### src/rtl/uart_pkg.sv
// uart_pkg: types and defaults shared by uart_fifo_core and uart_sync_fifo.
//   - uart_state_e : FSM states used by both the TX and RX machines
//   - DEF_*        : default parameter values
//   - ptr_w()      : FIFO pointer width (address bits + 1 wrap bit)
package uart_pkg;

  typedef enum logic [2:0] {
    ST_IDLE,
    ST_START,
    ST_DATA,
    ST_PARITY,
    ST_STOP
  } uart_state_e;

  localparam int DEF_NB_DATA      = 8;
  localparam int DEF_FIFO_DEPTH   = 16;
  localparam int DEF_OVERSAMPLING = 16;
  localparam int DEF_NB_DIV       = 16;

  // The extra MSB tells a full FIFO apart from an empty one when the
  // address bits of the two pointers are equal.
  function automatic int ptr_w(input int depth);
    return $clog2(depth) + 1;
  endfunction

endpackage

### src/rtl/uart_sync_fifo.sv
// uart_sync_fifo: single-clock FIFO with a registered storage array.
// Ports:
//   clk, i_rst_n  clock, async active-low reset (contents cleared to 0)
//   i_push/i_data write request and data (dropped when full and no pop)
//   i_pop         read request (ignored when empty)
//   o_data        current head entry, read from registered storage
//   o_full/o_empty status from the pointer MSB compare
// FIFO_DEPTH must be a power of two, >= 2.
module uart_sync_fifo
  import uart_pkg::*;
#(
  parameter int NB_DATA    = DEF_NB_DATA,
  parameter int FIFO_DEPTH = DEF_FIFO_DEPTH
) (
  input  logic               clk,
  input  logic               i_rst_n,
  input  logic               i_push,
  input  logic [NB_DATA-1:0] i_data,
  input  logic               i_pop,
  output logic [NB_DATA-1:0] o_data,
  output logic               o_full,
  output logic               o_empty
);

  localparam int PW = ptr_w(FIFO_DEPTH);
  localparam int AW = PW - 1;

  logic [PW-1:0]                      wr_q, wr_d, rd_q, rd_d;
  logic [FIFO_DEPTH-1:0][NB_DATA-1:0] mem_q, mem_d;
  logic                               wr_en, rd_en;

  assign o_empty = (wr_q == rd_q);
  assign o_full  = (wr_q[AW] != rd_q[AW]) && (wr_q[AW-1:0] == rd_q[AW-1:0]);
  assign o_data  = mem_q[rd_q[AW-1:0]];

  always_comb begin
    // Empty is judged before this cycle's push, so a push into an empty
    // FIFO cannot be popped in the same cycle. A pop frees a full slot in
    // the same cycle, so push+pop on full both proceed.
    rd_en = i_pop && !o_empty;
    wr_en = i_push && (!o_full || rd_en);
    wr_d  = wr_q;
    rd_d  = rd_q;
    mem_d = mem_q;
    if (wr_en) begin
      mem_d[wr_q[AW-1:0]] = i_data;
      wr_d                = wr_q + 1'b1;
    end
    if (rd_en) rd_d = rd_q + 1'b1;
  end

  always_ff @(posedge clk or negedge i_rst_n) begin
    if (!i_rst_n) begin
      wr_q  <= '0;
      rd_q  <= '0;
      mem_q <= '0;
    end else begin
      wr_q  <= wr_d;
      rd_q  <= rd_d;
      mem_q <= mem_d;
    end
  end

endmodule

### src/rtl/uart_fifo_core.sv
// uart_fifo_core: buffered UART with runtime baud divisor.
// Ports:
//   clk, i_rst_n                     clock, async active-low reset
//   i_baud_div                       tick period - 1 (clk cycles)
//   i_rx / o_tx                      serial lines, idle high
//   i_tx_data/i_tx_valid/o_tx_ready  TX FIFO push handshake
//   o_rx_data/o_rx_valid/i_rx_ready  RX FIFO pop handshake
//   o_tx_busy                        TX FIFO non-empty or frame in flight
//   o_rx_overrun/o_frame_err/o_parity_err  sticky errors
//   i_clear_err                      clears the sticky errors (set wins)
// Build option: define UART_FIFO_PARITY_EN for an even-parity bit in both
// directions; otherwise frames are 8N1 and o_parity_err is 0.
module uart_fifo_core
  import uart_pkg::*;
#(
  parameter int NB_DATA      = DEF_NB_DATA,
  parameter int FIFO_DEPTH   = DEF_FIFO_DEPTH,
  parameter int NB_DIV       = DEF_NB_DIV,
  parameter int OVERSAMPLING = DEF_OVERSAMPLING
) (
  input  logic               clk,
  input  logic               i_rst_n,
  input  logic [NB_DIV-1:0]  i_baud_div,
  input  logic               i_rx,
  output logic               o_tx,
  input  logic [NB_DATA-1:0] i_tx_data,
  input  logic               i_tx_valid,
  output logic               o_tx_ready,
  output logic [NB_DATA-1:0] o_rx_data,
  output logic               o_rx_valid,
  input  logic               i_rx_ready,
  output logic               o_tx_busy,
  output logic               o_rx_overrun,
  output logic               o_frame_err,
  output logic               o_parity_err,
  input  logic               i_clear_err
);

  localparam int OSW = (OVERSAMPLING > 2) ? $clog2(OVERSAMPLING) : 1;
  localparam int BW  = $clog2(NB_DATA);
  localparam logic [OSW-1:0] OS_LAST   = OSW'(OVERSAMPLING - 1);
  localparam logic [OSW-1:0] HALF_LAST = OSW'(OVERSAMPLING / 2 - 1);
  localparam logic [BW-1:0]  BIT_LAST  = BW'(NB_DATA - 1);
`ifdef UART_FIFO_PARITY_EN
  localparam uart_state_e ST_AFTER_DATA = ST_PARITY;
`else
  localparam uart_state_e ST_AFTER_DATA = ST_STOP;
`endif

  // ---------------- tick generator ----------------
  logic [NB_DIV-1:0] cnt_q, cnt_d, div_q, div_d, div_eff;
  logic              tick;

  always_comb begin
    // The divisor is captured while the counter sits at 0, so a change
    // only takes effect after the current period wraps.
    div_eff = (cnt_q == '0) ? i_baud_div : div_q;
    tick    = (cnt_q == div_eff);
    div_d   = div_eff;
    cnt_d   = tick ? '0 : cnt_q + 1'b1;
  end

  // ---------------- FIFOs ----------------
  logic               tx_full, tx_empty, tx_pop;
  logic [NB_DATA-1:0] tx_head;
  logic               rx_full, rx_empty, rx_push, rx_drop;
  logic [NB_DATA-1:0] rx_sh_q, rx_sh_d;

  assign o_tx_ready = !tx_full;
  assign o_rx_valid = !rx_empty;
  // A full RX FIFO still accepts the byte when a pop frees a slot.
  assign rx_drop    = rx_push && rx_full && !i_rx_ready;

  uart_sync_fifo #(.NB_DATA(NB_DATA), .FIFO_DEPTH(FIFO_DEPTH)) u_tx_fifo (
    .clk(clk), .i_rst_n(i_rst_n),
    .i_push(i_tx_valid && !tx_full), .i_data(i_tx_data),
    .i_pop(tx_pop), .o_data(tx_head),
    .o_full(tx_full), .o_empty(tx_empty)
  );

  uart_sync_fifo #(.NB_DATA(NB_DATA), .FIFO_DEPTH(FIFO_DEPTH)) u_rx_fifo (
    .clk(clk), .i_rst_n(i_rst_n),
    .i_push(rx_push), .i_data(rx_sh_q),
    .i_pop(i_rx_ready), .o_data(o_rx_data),
    .o_full(rx_full), .o_empty(rx_empty)
  );

  // ---------------- TX FSM ----------------
  uart_state_e        tx_state_q, tx_state_d;
  logic [OSW-1:0]     tx_cnt_q, tx_cnt_d;
  logic [BW-1:0]      tx_bit_q, tx_bit_d;
  logic [NB_DATA-1:0] tx_sh_q, tx_sh_d;
  logic               tx_q, tx_d, tx_load, tx_bit_end;
`ifdef UART_FIFO_PARITY_EN
  logic               tx_par_q, tx_par_d;
`endif

  assign tx_bit_end = tick && (tx_cnt_q == OS_LAST);
  assign o_tx       = tx_q;
  assign o_tx_busy  = !tx_empty || (tx_state_q != ST_IDLE);

  always_comb begin
    tx_state_d = tx_state_q;
    tx_cnt_d   = tx_cnt_q;
    tx_bit_d   = tx_bit_q;
    tx_sh_d    = tx_sh_q;
    tx_load    = 1'b0;
    if (tx_state_q != ST_IDLE && tick)
      tx_cnt_d = (tx_cnt_q == OS_LAST) ? '0 : tx_cnt_q + 1'b1;
    unique case (tx_state_q)
      ST_IDLE:  tx_load = tick && !tx_empty;
      ST_START: if (tx_bit_end) begin
        tx_bit_d   = '0;
        tx_state_d = ST_DATA;
      end
      ST_DATA:  if (tx_bit_end) begin
        tx_sh_d = tx_sh_q >> 1;
        if (tx_bit_q == BIT_LAST) tx_state_d = ST_AFTER_DATA;
        else                      tx_bit_d   = tx_bit_q + 1'b1;
      end
`ifdef UART_FIFO_PARITY_EN
      ST_PARITY: if (tx_bit_end) tx_state_d = ST_STOP;
`endif
      ST_STOP:  if (tx_bit_end) begin
        // Chain straight into the next frame when data is waiting.
        tx_load    = !tx_empty;
        tx_state_d = ST_IDLE;
      end
      default:  tx_state_d = ST_IDLE;
    endcase
    if (tx_load) begin
      tx_sh_d    = tx_head;
      tx_cnt_d   = '0;
      tx_state_d = ST_START;
    end
    tx_pop = tx_load;
`ifdef UART_FIFO_PARITY_EN
    tx_par_d = tx_load ? ^tx_head : tx_par_q;
`endif
    // Line level is registered from the next state so o_tx is glitch-free.
    case (tx_state_d)
      ST_START:  tx_d = 1'b0;
      ST_DATA:   tx_d = tx_sh_d[0];
`ifdef UART_FIFO_PARITY_EN
      ST_PARITY: tx_d = tx_par_d;
`endif
      default:   tx_d = 1'b1;
    endcase
  end

  // ---------------- RX FSM ----------------
  uart_state_e    rx_state_q, rx_state_d;
  logic [OSW-1:0] rx_cnt_q, rx_cnt_d;
  logic [BW-1:0]  rx_bit_q, rx_bit_d;
  logic           rx_s1_q, rx_s1_d, rx_s2_q, rx_s2_d, rx_prev_q, rx_prev_d;
  logic           rx_fall, rx_bit_end, ferr_set;
  logic           ovr_q, ovr_d, ferr_q, ferr_d;
`ifdef UART_FIFO_PARITY_EN
  logic           perr_q, perr_d, perr_set;
`endif

  assign rx_fall    = rx_prev_q && !rx_s2_q;
  assign rx_bit_end = tick && (rx_cnt_q == OS_LAST);

  always_comb begin
    rx_s1_d    = i_rx;
    rx_s2_d    = rx_s1_q;
    rx_prev_d  = rx_s2_q;
    rx_state_d = rx_state_q;
    rx_cnt_d   = rx_cnt_q;
    rx_bit_d   = rx_bit_q;
    rx_sh_d    = rx_sh_q;
    rx_push    = 1'b0;
    ferr_set   = 1'b0;
`ifdef UART_FIFO_PARITY_EN
    perr_set   = 1'b0;
`endif
    if (rx_state_q != ST_IDLE && tick)
      rx_cnt_d = (rx_cnt_q == OS_LAST) ? '0 : rx_cnt_q + 1'b1;
    unique case (rx_state_q)
      ST_IDLE:  if (rx_fall) begin
        rx_cnt_d   = '0;
        rx_state_d = ST_START;
      end
      // Half a bit in: re-check the start bit, and from here on every
      // sample lands mid-bit.
      ST_START: if (tick && rx_cnt_q == HALF_LAST) begin
        rx_cnt_d   = '0;
        rx_bit_d   = '0;
        rx_state_d = rx_s2_q ? ST_IDLE : ST_DATA;
      end
      ST_DATA:  if (rx_bit_end) begin
        rx_sh_d = {rx_s2_q, rx_sh_q[NB_DATA-1:1]};
        if (rx_bit_q == BIT_LAST) rx_state_d = ST_AFTER_DATA;
        else                      rx_bit_d   = rx_bit_q + 1'b1;
      end
`ifdef UART_FIFO_PARITY_EN
      ST_PARITY: if (rx_bit_end) begin
        perr_set   = (rx_s2_q != ^rx_sh_q);
        rx_state_d = ST_STOP;
      end
`endif
      ST_STOP:  if (rx_bit_end) begin
        rx_push    = 1'b1;
        ferr_set   = !rx_s2_q;
        rx_state_d = ST_IDLE;
      end
      default:  rx_state_d = ST_IDLE;
    endcase
    ovr_d  = rx_drop  || (ovr_q  && !i_clear_err);
    ferr_d = ferr_set || (ferr_q && !i_clear_err);
`ifdef UART_FIFO_PARITY_EN
    perr_d = perr_set || (perr_q && !i_clear_err);
`endif
  end

  assign o_rx_overrun = ovr_q;
  assign o_frame_err  = ferr_q;
`ifdef UART_FIFO_PARITY_EN
  assign o_parity_err = perr_q;
`else
  assign o_parity_err = 1'b0;
`endif

  // ---------------- state registers ----------------
  always_ff @(posedge clk or negedge i_rst_n) begin
    if (!i_rst_n) begin
      cnt_q      <= '0;
      div_q      <= '0;
      tx_state_q <= ST_IDLE;
      tx_cnt_q   <= '0;
      tx_bit_q   <= '0;
      tx_sh_q    <= '0;
      tx_q       <= 1'b1;
      rx_state_q <= ST_IDLE;
      rx_cnt_q   <= '0;
      rx_bit_q   <= '0;
      rx_sh_q    <= '0;
      rx_s1_q    <= 1'b1;
      rx_s2_q    <= 1'b1;
      rx_prev_q  <= 1'b1;
      ovr_q      <= 1'b0;
      ferr_q     <= 1'b0;
    end else begin
      cnt_q      <= cnt_d;
      div_q      <= div_d;
      tx_state_q <= tx_state_d;
      tx_cnt_q   <= tx_cnt_d;
      tx_bit_q   <= tx_bit_d;
      tx_sh_q    <= tx_sh_d;
      tx_q       <= tx_d;
      rx_state_q <= rx_state_d;
      rx_cnt_q   <= rx_cnt_d;
      rx_bit_q   <= rx_bit_d;
      rx_sh_q    <= rx_sh_d;
      rx_s1_q    <= rx_s1_d;
      rx_s2_q    <= rx_s2_d;
      rx_prev_q  <= rx_prev_d;
      ovr_q      <= ovr_d;
      ferr_q     <= ferr_d;
    end
  end

`ifdef UART_FIFO_PARITY_EN
  always_ff @(posedge clk or negedge i_rst_n) begin
    if (!i_rst_n) begin
      tx_par_q <= 1'b0;
      perr_q   <= 1'b0;
    end else begin
      tx_par_q <= tx_par_d;
      perr_q   <= perr_d;
    end
  end
`endif

endmodule

### config.mk
export PLATFORM = asap7
export DESIGN_NAME = uart_fifo_core
export DESIGN_NICKNAME = d
export VERILOG_FILES = /design/src/rtl/uart_pkg.sv /design/src/rtl/uart_sync_fifo.sv /design/src/rtl/uart_fifo_core.sv
export SDC_FILE = /design/constraint.sdc
export NUM_CORES = 1
export LEC_CHECK = 0
export ABC_AREA = 1
export BUFFER_PORTS_ARGS = -buffer_cell BUFx3_ASAP7_75t_R
export CORE_MARGIN = 1
export CORE_UTILIZATION = 30
export CORNER = TC
export CTS_CLUSTER_DIAMETER = 8
export DETAILED_ROUTE_END_ITERATION = 10
export HOLD_SLACK_MARGIN = 8.0
export SETUP_SLACK_MARGIN = 30.0
export SYNTH_ARGS = -nofsm -noshare
export SYNTH_HDL_FRONTEND = slang
export SYNTH_HIERARCHICAL = 1
export SYNTH_MINIMUM_KEEP_SIZE = 0
export SYNTH_SLANG_ARGS = --single-unit
### constraint.sdc
# times in ps, capacitances in fF
create_clock -name clk -period 1020 [get_ports clk]
set_input_delay 51 -clock clk [delete_from_list [all_inputs] [get_ports clk]]
set_output_delay 51 -clock clk [all_outputs]
set_load 5 [all_outputs]
# Yosys cells after proc, flatten, opt, wreduce, memory -nomap -nowiden
# Cells that the tools add are included.
[op_classes] n_addsub=9 order_cmp=6 eq_ne=29 mux=51 n_reduce_logical=47
[ops] op="$bwmux W128" n=2
[ops] op="$bmux W8 S4" n=2
[ops] op="$demux W8 S4" n=2
[ops] op="$mux W8" n=7
[ops] op="$mux W3" n=16
[ops] op="$mux W16" n=2
[ops] op="$mux W4" n=7
[ops] op="$pmux W3 S4" n=2
[ops] op="$add A5 B1 Y5 const B" n=4
[ops] op="$logic_and A1 B1 Y1" n=20
[ops] op="$lt A4 B5 Y1 const B" n=4
[ops] op="$ne A2 B2 Y1 const B" n=9
[ops] op="$add A16 B1 Y16 const B" n=1
[ops] op="$eq A16 B16 Y1" n=1
[ops] op="$logic_not A16 Y1" n=1
[ops] op="$eq A3 B3 Y1 const B" n=4
[ops] op="$pmux W3 S2" n=2
[ops] op="$eq A5 B5 Y1" n=2
[ops] op="$reduce_bool A2 Y1" n=5
[ops] op="$eq A3 B1 Y1 const B" n=3
[ops] op="$eq A3 B2 Y1 const B" n=3
[ops] op="$add A4 B1 Y4 const B" n=2
[ops] op="$eq A4 B4 Y1" n=2
[ops] op="$eq A4 B4 Y1 const B" n=2
[ops] op="15 further kinds" n=37
[totals] ff_bits=350 out_inout_bits=15 wordCells=195

# Depth between registers and ports, before layout
# Gate-level depths: netlist of the first run.
[logic_depth] word_depth=9 ltp_mapped=21 mapped_depth_nobuf=17

# Modules after synthesis
# Netlist of the first run, hierarchy kept.
[modules_own_cells] module="uart_sync_fifo" instances=2 cells_per_inst=1026 area_each_um2=139.953 seq_area_each_um2=52.313
[modules_own_cells] module="uart_fifo_core" instances=1 cells_per_inst=559 area_each_um2=71.559 seq_area_each_um2=28.052

# Least setup slack after synthesis of the first run
# OpenSTA, ideal clock, no wires.
[synth_path] path_kind="reg-to-reg" start="register cnt_q[0]" end="register u_tx_fifo.wr_q[4]" setup_ps=28.5 arrival_ps=491.4 required_time_ps=991.5 slack_ps=500.1 stages_incl_launch_ff=19 path_cell_list="DFFASRHQNx1 -> NAND2x1 -> NOR2x1 -> NAND2x2 -> NOR2x2 -> NAND2x1 -> AOI21x1 -> NOR2x1 -> NOR2x1 -> NAND2x1 -> NOR2x2 -> NAND2x2 -> NOR2x2 -> INVx1 -> AOI21x1 -> BUFx6f -> BUFx12f -> BUFx6f -> OAI21x1"
[synth_via] elab_chain_cells=9
[synth_lines] item="start: declaration" line="uart_fifo_core.sv:51" rtl="logic [NB_DIV-1:0] cnt_q, cnt_d, div_q, div_d, div_eff;"
[synth_lines] item="start signal: assignment" line="uart_fifo_core.sv:245" rtl="cnt_q <= cnt_d;"
[synth_lines] item="$logic_not A16 Y1" line="uart_fifo_core.sv:57" rtl="div_eff = (cnt_q == '0) ? i_baud_div : div_q;"
[synth_lines] item="$mux W16" line="uart_fifo_core.sv:57"
[synth_lines] item="$eq A16 B16 Y1 *" line="uart_fifo_core.sv:58" rtl="tick = (cnt_q == div_eff);"
[synth_lines] item="$logic_and A1 B1 Y1" line="uart_fifo_core.sv:98" rtl="assign tx_bit_end = tick && (tx_cnt_q == OS_LAST);"
[synth_lines] item="$mux W1" line="uart_fifo_core.sv:124" rtl="ST_STOP: if (tx_bit_end) begin"
[synth_lines] item="$pmux W1 S2 *" line="uart_fifo_core.sv:110" rtl="unique case (tx_state_q)"
[synth_lines] item="named net tx_load" line="uart_fifo_core.sv:93" rtl="logic tx_q, tx_d, tx_load, tx_bit_end;"
[synth_lines] item="$logic_and A1 B1 Y1 *" line="uart_sync_fifo.sv:40" rtl="rd_en = i_pop && !o_empty;"
[synth_lines] item="$logic_or A1 B1 Y1 *" line="uart_sync_fifo.sv:41" rtl="wr_en = i_push && (!o_full || rd_en);"
[synth_lines] item="$logic_and A1 B1 Y1 *" line="uart_sync_fifo.sv:41"
[synth_lines] item="end signal: assignment" line="uart_sync_fifo.sv:58" rtl="wr_q <= wr_d;"
[synth_lines] item="end: declaration" line="uart_sync_fifo.sv:28" rtl="logic [PW-1:0] wr_q, wr_d, rd_q, rd_d;"
# Mark *: on every way through the listed nets, which the timed path passes. The rest lies on a longest branch.
# A chain may end at the register's enable or synchronous reset.

# Final worst setup path of the first run
[layout_path] start="register cnt_q[0]" end="register u_tx_fifo/mem_q[6] (netlist bit)"
[layout_via] elab_chain_cells=9
[layout_lines] item="$logic_not A16 Y1" line="uart_fifo_core.sv:57"
[layout_lines] item="$mux W16" line="uart_fifo_core.sv:57"
[layout_lines] item="$eq A16 B16 Y1 *" line="uart_fifo_core.sv:58"
[layout_lines] item="$logic_and A1 B1 Y1" line="uart_fifo_core.sv:98"
[layout_lines] item="$mux W1" line="uart_fifo_core.sv:124"
[layout_lines] item="$pmux W1 S2 *" line="uart_fifo_core.sv:110"
[layout_lines] item="named net tx_load" line="uart_fifo_core.sv:93"
[layout_lines] item="$logic_and A1 B1 Y1 *" line="uart_sync_fifo.sv:40"
[layout_lines] item="$logic_or A1 B1 Y1 *" line="uart_sync_fifo.sv:41"
[layout_lines] item="$logic_and A1 B1 Y1 *" line="uart_sync_fifo.sv:41"
[layout_lines] item="end signal: assignment" line="uart_sync_fifo.sv:60" rtl="mem_q <= mem_d;"
[layout_lines] item="end: declaration" line="uart_sync_fifo.sv:29" rtl="logic [FIFO_DEPTH-1:0][NB_DATA-1:0] mem_q, mem_d;"
# Marks and branches as above.

==> results.toml, run 1 <==
[run_status]
status = "finished, violations left"
violations = "slew limit"

[drt]
wl_per_cell_um = 2.32
drt_iter0_markers = 339
firstDrtPassIters = 4
finalWirelength_um = 7610
via_per_inst = 6.98
drc = 0
drtAntennaViolNets = 0
vias = 22900

[synthesis]
synth_cell_types = 34
synth_top_cell_area_share = 0.377
postSynthCellCount = 2611
synthTopCellsByArea = "DFFASRHQNx1 (38%), NAND3x1 (12%), OAI21x1 (11%), NAND2x1 (11%), INVx1 (5.2%)"
synth_common_cells = "NAND2x1 (441), INVx1 (419), DFFASRHQNx1 (350)"
ys_seq_area_frac = 0.377
async_flop_share = 1.00
synth_most_common_cell = "NAND2x1"
syn_avg_cell_area_sq_um = 0.135
ys_ff_latch = 350
synth_top_cell_by_area = "DFFASRHQNx1"
synth_flop_cell = "DFFASRHQNx1"
syn_area_sq_um = 351
yosys_warnings = 34

[pwr]
p_leak_uw = 0.261
ir_drop_mv = 1.53
power_density_nw_per_um2 = 3970

[finish]
fill_cells = 5562
regArea_sq_um = 133
n_antenna_cell = 0
layout-drive-gt1-share = 0.111
multiInputGateArea_sq_um = 183
area.growth.synth_to_final_pct = 10.3
fin_nets = 2970

[hold_path]
holdPathEnd = "div_q[8]$_DFF_PN0_"
hold_path_class = "in2reg"
hold_path_depth = 5
hold_start = "i_baud_div[8]"

[run]
drv_cap = 0

[critical_path]
required_ps = 1106
cp.arrival_ps = 845
criticalPathCategory = "reg2reg"
startpoint = "cnt_q[0]$_DFF_PN0_"
r2r_start = "cnt_q[0]$_DFF_PN0_"
endpoint_kind = "flop"
setup.worst_path.start_class = "flop"
r2r.worst_path.cells = 17
reg2reg_setup_slack_ps = 261
cp_max_fo = 74
r2r_end = "u_tx_fifo/mem_q[6]$_DFFE_PN0P_"

[sta]
hold_viol_final = 0
slew_headroom = -0.0298
finalSetupViolCount = 0
final.min_clock_period_ps = 759
skew_ps = 14.0
setup_ws_ps = 261
max_freq_ghz = 1.32
min_period_over_period = 0.744
worst_pin_slew_ps = 330
rsz0062_at_grt = "false"
slew_viol_final = 16
setup_tns_ps = 0

[clocking]
clk_pin_slew_worst_paths_ps = 15
cts_tree = "built"
post-cts-setup-buffers = 0
cts_buffers = 36
cts_hold_buf = 55
clk_path_buf_depth = 3
clock-sinks = 350
htree_levels = 2
cts-root-buf = "BUFx8"
clk_latency_ps = 100

[placed_design]
dp_hpwl_um = 4850
io_buffer_count = 43
gp_congestion = 0.572
place_ws_ps = 319

[global_route]
grt_pass1_wl_um = 11700
overflow = 0
grt_max_degree = 132
grt_pass1_vias = 20500
grt_use_total = 0.0693

[floorplan]
coreArea_sq_um = 1160
die_y_um = 36.2
num_rows = 126
die-area_sq_um = 1310
start_util = 0.302
die_w_um = 36.2
io_pins = 45
-- where the power goes --
part           leakage [uW]  internal [uW]  switching, uW
sequential           0.0542            421           55.1
combinational         0.184            206            383
clock                0.0228            259            215
total                 0.261            885            653
-- worst max-delay path by stage --
stage | endpoint | slack [ps] | cells past startpoint
5_1_grt | u_tx_fifo/mem_q[6]$_DFFE_PN0P_ | 267 | 17
4_1_cts | u_tx_fifo/mem_q[88]$_DFFE_PN0P_ | 323 | 16
3_3_place_gp | u_tx_fifo/mem_q[127]$_DFFE_PN0P_ | 324 | 16
3_5_place_dp | u_tx_fifo/mem_q[112]$_DFFE_PN0P_ | 319 | 16
2_1_floorplan | u_tx_fifo/wr_q[4]$_DFFE_PN0P_ | 500 | 18
6_report | u_tx_fifo/mem_q[6]$_DFFE_PN0P_ | 261 | 17
-- cells by family after synthesis --
logic type / count (synthesis) / share of synthesized area
other cells: 4 / 0.000498
flops: 350 / 0.377
buf+inv: 611 / 0.101
simple gates: 929 / 0.295
xor+xnor: 27 / 0.0126
compound gates: 690 / 0.213
-- sequential cells by signal, indices dropped and copies added, names as in the netlist, 5 cells and up --
signal and flops:
cnt_q 16, u_rx_fifo/mem_q 128, u_rx_fifo/wr_q 5, rx_sh_q 8, u_rx_fifo/rd_q 5, u_tx_fifo/wr_q 5
tx_sh_q 8, u_tx_fifo/mem_q 128, div_q 16, u_tx_fifo/rd_q 5
-- cell usage in the layout (no fill, tap or decap), drive strengths merged --
cell / count
OR3: 4
OR2: 1
INV: 444
DFFASRHQN: 350
OA21: 59
AOI21: 85
AO21: 175
AO22: 17
TIEHI: 350
AO32: 2
NOR2: 99
BUF: 166
NAND3: 262
NAND2: 451
XNOR2: 14
AND3: 60
NOR3: 27
XOR2: 13
AND2: 25
AOI22: 6
CKINVDC: 10
OAI21: 346
TIELO: 1
-- metrics by stage --
stage | power (uW) | hold WS [ps] | instances | cell area (sq um) | util
after global placement | 1060 | 55.1 | 3160 | 366 | 0.315
after CTS | 1540 | 8.11 | 3280 | 387 | 0.333
after global routing | 1590 | 8.64 | 3283 | 388 | 0.333
after floorplan | 1000 | 24.3 | 2958 | 367 | -
after detailed placement | 1070 | 55.4 | 3160 | 366 | 0.315
final | 1540 | 14.0 | 3283 | 388 | 0.333
-- routing by layer --
metal,global-route usage,wire length (um)
M5,0.0128,175
M3,0.145,3880
M7,0,0
M4,0.00920,464
M6,0,0
M2,0.169,3080
-- worst max-delay path: stages, from the launching register on --
cell and delay [ps]:
DFFASRHQNx1 78, NAND2x1 35, NOR2x1 27, NAND2x2 63, NOR2x2 55, NAND2x1 30, AOI21x1 15, NOR2x1 14
NOR2x1 14, NAND2x1 18, NOR2x2 19, NAND2x2 47, NOR2x2 52, INVx1 32, AOI21x1 23, BUFx6f 42
NAND3x1 60, NAND2x1 14
-- area by class of cell --
class | count | share of cell area
tie cells | 351 | 0.0396
flip-flops and latches | 350 | 0.342
well taps | 316 | 0.0238
inverters | 428 | 0.0488
clock inverters | 26 | 0.0139
repair buffers | 127 | 0.0304
clock buffers | 39 | 0.0295
multi-input cells | 1646 | 0.472
No activity file was read; power rests on OpenSTA's default activity.
==> run 2, diff against run 1 <==
ABC_AREA = 0   (was 1)
clock period = 755 ps   (was 1020 ps; I/O delays follow)
==> results.toml, run 2 <==
[run]
drv_cap = 0

[clocking]
cts_buffers = 29
cts-root-buf = "BUFx8"
clk_pin_slew_worst_paths_ps = 16
cts_tree = "built"
post-cts-setup-buffers = 0
htree_levels = 1
clock-sinks = 350
clk_path_buf_depth = 3
clk_latency_ps = 106

[finish]
final_common_cell = "NAND2x1"
n_antenna_cell = 0
regArea_sq_um = 133
fin_util = 0.343
fin_nets = 2396
area.growth.synth_to_final_pct = 12.7
fin_cells = 2672
mostFrequentLayoutCells = "NAND2x1 (431), DFFASRHQNx1 (350), TIEHIx1 (350)"
top_regs = "u_rx_fifo/mem_q (128), u_tx_fifo/mem_q (128)"
fill_cells = 4225
multiInputGateArea_sq_um = 129
layout-drive-gt1-share = 0.309

[sta]
min_period_over_period = 0.862
slew_viol_final = 0
finalSetupViolCount = 0
rsz0062_at_grt = "false"
slew_headroom = 0.106
max_freq_ghz = 1.54
setup_ws_ps = 104
worst_pin_slew_ps = 286
skew_ps = 14.0
final.min_clock_period_ps = 651
hold_viol_final = 0
setup_tns_ps = 0

[global_route]
grt_pass1_wl_um = 9420
overflow = 0
grt_use_total = 0.0663
grt_pass1_vias = 17400
grt_max_degree = 158

[pwr]
p_leak_uw = 0.249
ir_drop_mv = 3.17
power_density_nw_per_um2 = 6260

[critical_path]
required_ps = 831
criticalPathCategory = "reg2reg"
cp.arrival_ps = 727
endpoint_kind = "flop"
r2r_start = "cnt_q[10]$_DFF_PN0_"
startpoint = "cnt_q[10]$_DFF_PN0_"
setup.worst_path.start_class = "flop"
cp_max_fo = 17

[synthesis]
synth_most_common_cell = "NAND2x1"
synth_top_cell_area_share = 0.465
synth_top_cell_by_area = "DFFASRHQNx1"
ys_ff_latch = 350
ys_seq_area_frac = 0.465
async_flop_share = 1.00
synth_cell_types = 40
syn_avg_cell_area_sq_um = 0.143
syn_area_sq_um = 286
synth_flop_cell = "DFFASRHQNx1"
postSynthCellCount = 1993
synth_common_cells = "NAND2x1 (431), DFFASRHQNx1 (350), OA21x2 (303)"
yosys_warnings = 34
synthTopCellsByArea = "DFFASRHQNx1 (46%), NAND2x1 (13%), OA21x2 (11%), OA211x2 (5.2%), INVx1 (3.1%)"

[drt]
drtAntennaViolNets = 0
finalWirelength_um = 6050
drc = 0
vias = 19300
wl_per_cell_um = 2.26
firstDrtPassIters = 4
drt_iter0_markers = 539
via_per_inst = 7.22

[placed_design]
io_buffer_count = 43
dp_hpwl_um = 3720
place_ws_ps = 118
gp_congestion = 0.550
placed_cells = 2519

[floorplan]
die_w_um = 32.9
die-area_sq_um = 1080
die_y_um = 32.9
io_pins = 45
num_rows = 113
coreArea_sq_um = 939
start_util = 0.304

[hold_path]
hold_path_class = "in2async"

[run_status]
status = "finished clean"
==> run 2: cell count changes after synthesis, moves of 50 or more <==
cell     change
NOR2x1      -77
AO21x1     -100
OAI21x1    -326
NAND3x1    -261
AOI21x1     -78
INVx1      -217
OA211x2    +128
OA21x2     +244
OR3x1       +50
==> run 2: repair_timing <==
item                                   CTS  global route
hold buffers                            97             1
setup endpoints to repair                0             0
endpoints found under the hold margin  312             3
==> run 2: worst max-delay path: stages (launching register included) <==
cell         delay (ps)
DFFASRHQNx1          87
AND4x2               49
AND4x1               63
INVx1                33
OA21x2               32
OR4x1                49
NOR3x2               19
AND4x1               37
AND2x2               32
INVx1                32
OR5x1                52
AO21x1               73
NAND2x1              29
OA21x2               26
==> run 2: stage by stage <==
step           hold WS [ps]  total power (uW)  instance area (sq um)
2_1_floorplan          11.1              1360                    301
3_3_place_gp           42.2              1430                    299
3_5_place_dp           41.9              1440                    299
4_1_cts                9.63              2020                    321
5_1_grt                10.3              2080                    322
6_report               12.6              2010                    322
==> run 2: cell families (layout without fill, tap and decap cells) <==
| family | Yosys count | in the layout | share of synthesized area |
|---|---|---|---|
| XOR/XNOR | 50 | 50 | 0.0284 |
| AO/OA/AOI/OAI | 560 | 560 | 0.209 |
| other | 4 | 351 | 0.000613 |
| buffers and inverters | 360 | 409 | 0.0846 |
| AND/OR/NAND/NOR | 669 | 669 | 0.213 |
| flip-flops | 350 | 350 | 0.465 |
==> run 2: worst paths after layout <==
path                                                         end  slack (ps)  cells after the start
worst max-delay path            u_rx_fifo/mem_q[127]$_DFFE_PN0P_         104                     13
worst min-delay path            u_tx_fifo/mem_q[110]$_DFFE_PN0P_          13                      5
worst max register to register  u_rx_fifo/mem_q[127]$_DFFE_PN0P_         104                     13
worst min register to register               rx_prev_d$_DFF_PN1_          43                      1
max in group asynchronous                    div_q[10]$_DFF_PN0_         608                      6
min in group clk                  u_tx_fifo/mem_q[0]$_DFFE_PN0P_          15                      4
==> run 2: layout make-up <==
type,count,share of cell area
multi-input cells,1279,0.400
repair buffers,153,0.0398
clock buffers,30,0.0281
well taps,283,0.0256
inverters,202,0.0275
tie cells,351,0.0477
flip-flops and latches,350,0.412
clock inverters,24,0.0193
==> run 2: metal layers <==
metal | global-route usage | routed length [um] | vias up
M1 | - | - | 7027
M2 | 0.163 | 2490 | 11300
M3 | 0.138 | 3030 | 904
M4 | 0.0115 | 412 | 81
M5 | 0.00936 | 117 | 0
M6 | 0 | 0 | 0
M7 | 0 | 0 | -
==> run 2: report_power, final <==
group / switching (uW) / leakage, uW / total, uW / internal, uW
Clock: 274 / 0.0194 / 561 / 287
Combinational: 312 / 0.162 / 675 / 363
Sequential: 110 / 0.0677 / 777 / 667
==> run 3, diff against run 2 <==
ABC_AREA = 1   (was 0)
clock period = 790 ps   (was 755 ps; I/O delays follow)
==> results.toml, run 3 (synthesis results as in run 1) <==
[finish]
top_regs = "u_rx_fifo/mem_q (128), u_tx_fifo/mem_q (128)"
layout-drive-gt1-share = 0.118
area.growth.synth_to_final_pct = 10.8
fin_util = 0.335
final_common_cell = "NAND2x1"
n_antenna_cell = 0
mostFrequentLayoutCells = "NAND2x1 (441), INVx1 (417), DFFASRHQNx1 (350), TIEHIx1 (350), OAI21x1 (346)"
fin_nets = 2991
fill_cells = 5568

[floorplan]
num_rows = 126
die-area_sq_um = 1310
die_y_um = 36.2
start_util = 0.302
coreArea_sq_um = 1160
io_pins = 45
die_w_um = 36.2

[critical_path]
required_ps = 863
crit_chain = "NAND2x1, NOR2x2, NAND2x2, NOR2x2, NAND2x1, AOI21x1, NOR2x1, NOR2x1, NAND2x1, NOR2x2, NAND2x2, NOR2x2, INVx1, AOI21x1, BUFx10, XOR2x2"
r2r.worst_path.cells = 16
cp_max_fo = 83
slowest_stage = "DFFASRHQNx1"
r2r_start = "cnt_q[8]$_DFF_PN0_"
crit_path_max_incr_delay_ps = 82
criticalPathCategory = "reg2reg"
cp.arrival_ps = 810
path_common_cell = "NOR2x2"
setup.worst_path.start_class = "flop"
endpoint_kind = "flop"
reg2reg_setup_slack_ps = 53
r2r_end = "u_tx_fifo/wr_q[0]$_DFFE_PN0P_"

[global_route]
overflow = 0
grt_pass1_wl_um = 12000
grt_max_degree = 145
grt_use_total = 0.0717
grt_pass1_vias = 20800

[sta]
final.min_clock_period_ps = 737
slew_viol_final = 0
slew_headroom = 0.115
setup_tns_ps = 0
rsz0062_at_grt = "false"
finalSetupViolCount = 0
hold_viol_final = 0
worst_pin_slew_ps = 283
max_freq_ghz = 1.36
min_period_over_period = 0.933
skew_ps = 10.9

[pwr]
ir_drop_mv = 2.07
p_seq_frac = 0.311
p_leak_uw = 0.264
pwr-share-clk = 0.311
p_comb_frac = 0.378
power_density_nw_per_um2 = 5150
p_int_uw = 1150
swShare = 0.425
power.switching_uw = 851

[drt]
drt-m2-wl_um = 3140
drt_iter0_markers = 333
via_per_inst = 7.02
m3_length_um = 4060
drtAntennaViolNets = 0
drc = 0
wl_per_cell_um = 2.37
wl_m4_um = 480
vias = 23200
firstDrtPassIters = 4
top_layer = "M5"
finalWirelength_um = 7830

[clocking]
cts_tree = "built"
clk_latency_ps = 99
htree_levels = 2
clock-sinks = 350
clk_path_buf_depth = 3
cts-root-buf = "BUFx8"
post-cts-setup-buffers = 0
cts_buffers = 37
clk_pin_slew_worst_paths_ps = 15

[hold_path]
hold_path_class = "in2async"

[placed_design]
gp_congestion = 0.574
io_buffer_count = 43
dp_hpwl_um = 5020

[run_status]
status = "finished clean"

[run]
drv_cap = 0
## run 3: layout make-up
type                            count  area [sq um]  share of cell area
Multi-Input combinational cell   1646           183               0.470
Inverter                          428          18.9              0.0486
Sequential cell                   350           133               0.341
Clock inverter                     27          5.28              0.0136
Tie cell                          351          15.4              0.0394
Clock buffer                       41          11.8              0.0302
Timing Repair Buffer              147          13.1              0.0336
Tap cell                          316          9.21              0.0237
## run 3: what timing repair did
action	CTS	global route
hold buffers	71	0
setup endpoints to repair	0	0
hold endpoints to repair	312	0
## run 3: how the worst max path moves through the flow
stage / start / end / slack, ps / cells past startpoint
after global routing: cnt_q[8]$_DFF_PN0_ / u_tx_fifo/wr_q[0]$_DFFE_PN0P_ / 66 / 16
after floorplan: cnt_q[0]$_DFF_PN0_ / u_tx_fifo/wr_q[4]$_DFFE_PN0P_ / 270 / 18
after CTS: cnt_q[4]$_DFF_PN0_ / u_tx_fifo/wr_q[0]$_DFFE_PN0P_ / 112 / 16
after global placement: cnt_q[4]$_DFF_PN0_ / u_tx_fifo/wr_q[0]$_DFFE_PN0P_ / 117 / 16
after detailed placement: cnt_q[8]$_DFF_PN0_ / u_tx_fifo/mem_q[120]$_DFFE_PN0P_ / 114 / 16
final: cnt_q[8]$_DFF_PN0_ / u_tx_fifo/wr_q[0]$_DFFE_PN0P_ / 53 / 16
## run 3: worst max-delay path: cells and delay by family (launching register included)
kind | cells | cell delay (ps)
simple gates | 11 | 366
flops | 1 | 82
buf+inv | 2 | 70
xor+xnor | 1 | 67
compound gates | 2 | 37
## run 3: per-layer routing
metal | vias up | track usage
M6 | 0 | 0
M7 | - | 0
M2 | 13600 | 0.173
M1 | 8654 | -
M4 | 119 | 0.0118
M3 | 882 | 0.151
M5 | 0 | 0.0122
## run 3: power groups by stage
stage | combinational, uW | sequential, uW | clock [uW]
after floorplan | 696 | 598 | 0
after global placement | 747 | 631 | 0
after detailed placement | 750 | 632 | 0
after CTS | 757 | 624 | 631
after global routing | 795 | 630 | 650
final | 757 | 623 | 623
## run 3: through the flow
stage	setup slack, ps	power [uW]	instances	hold slack, ps	cell area (sq um)
global route	66.2	2080	3306	9.55	389
CTS	112	2010	3305	8.75	389
floorplan	270	1290	2958	12.8	367
global placement	117	1380	3166	47.0	367
finish	53.0	2000	3306	15.2	389
detailed placement	114	1380	3166	46.9	367
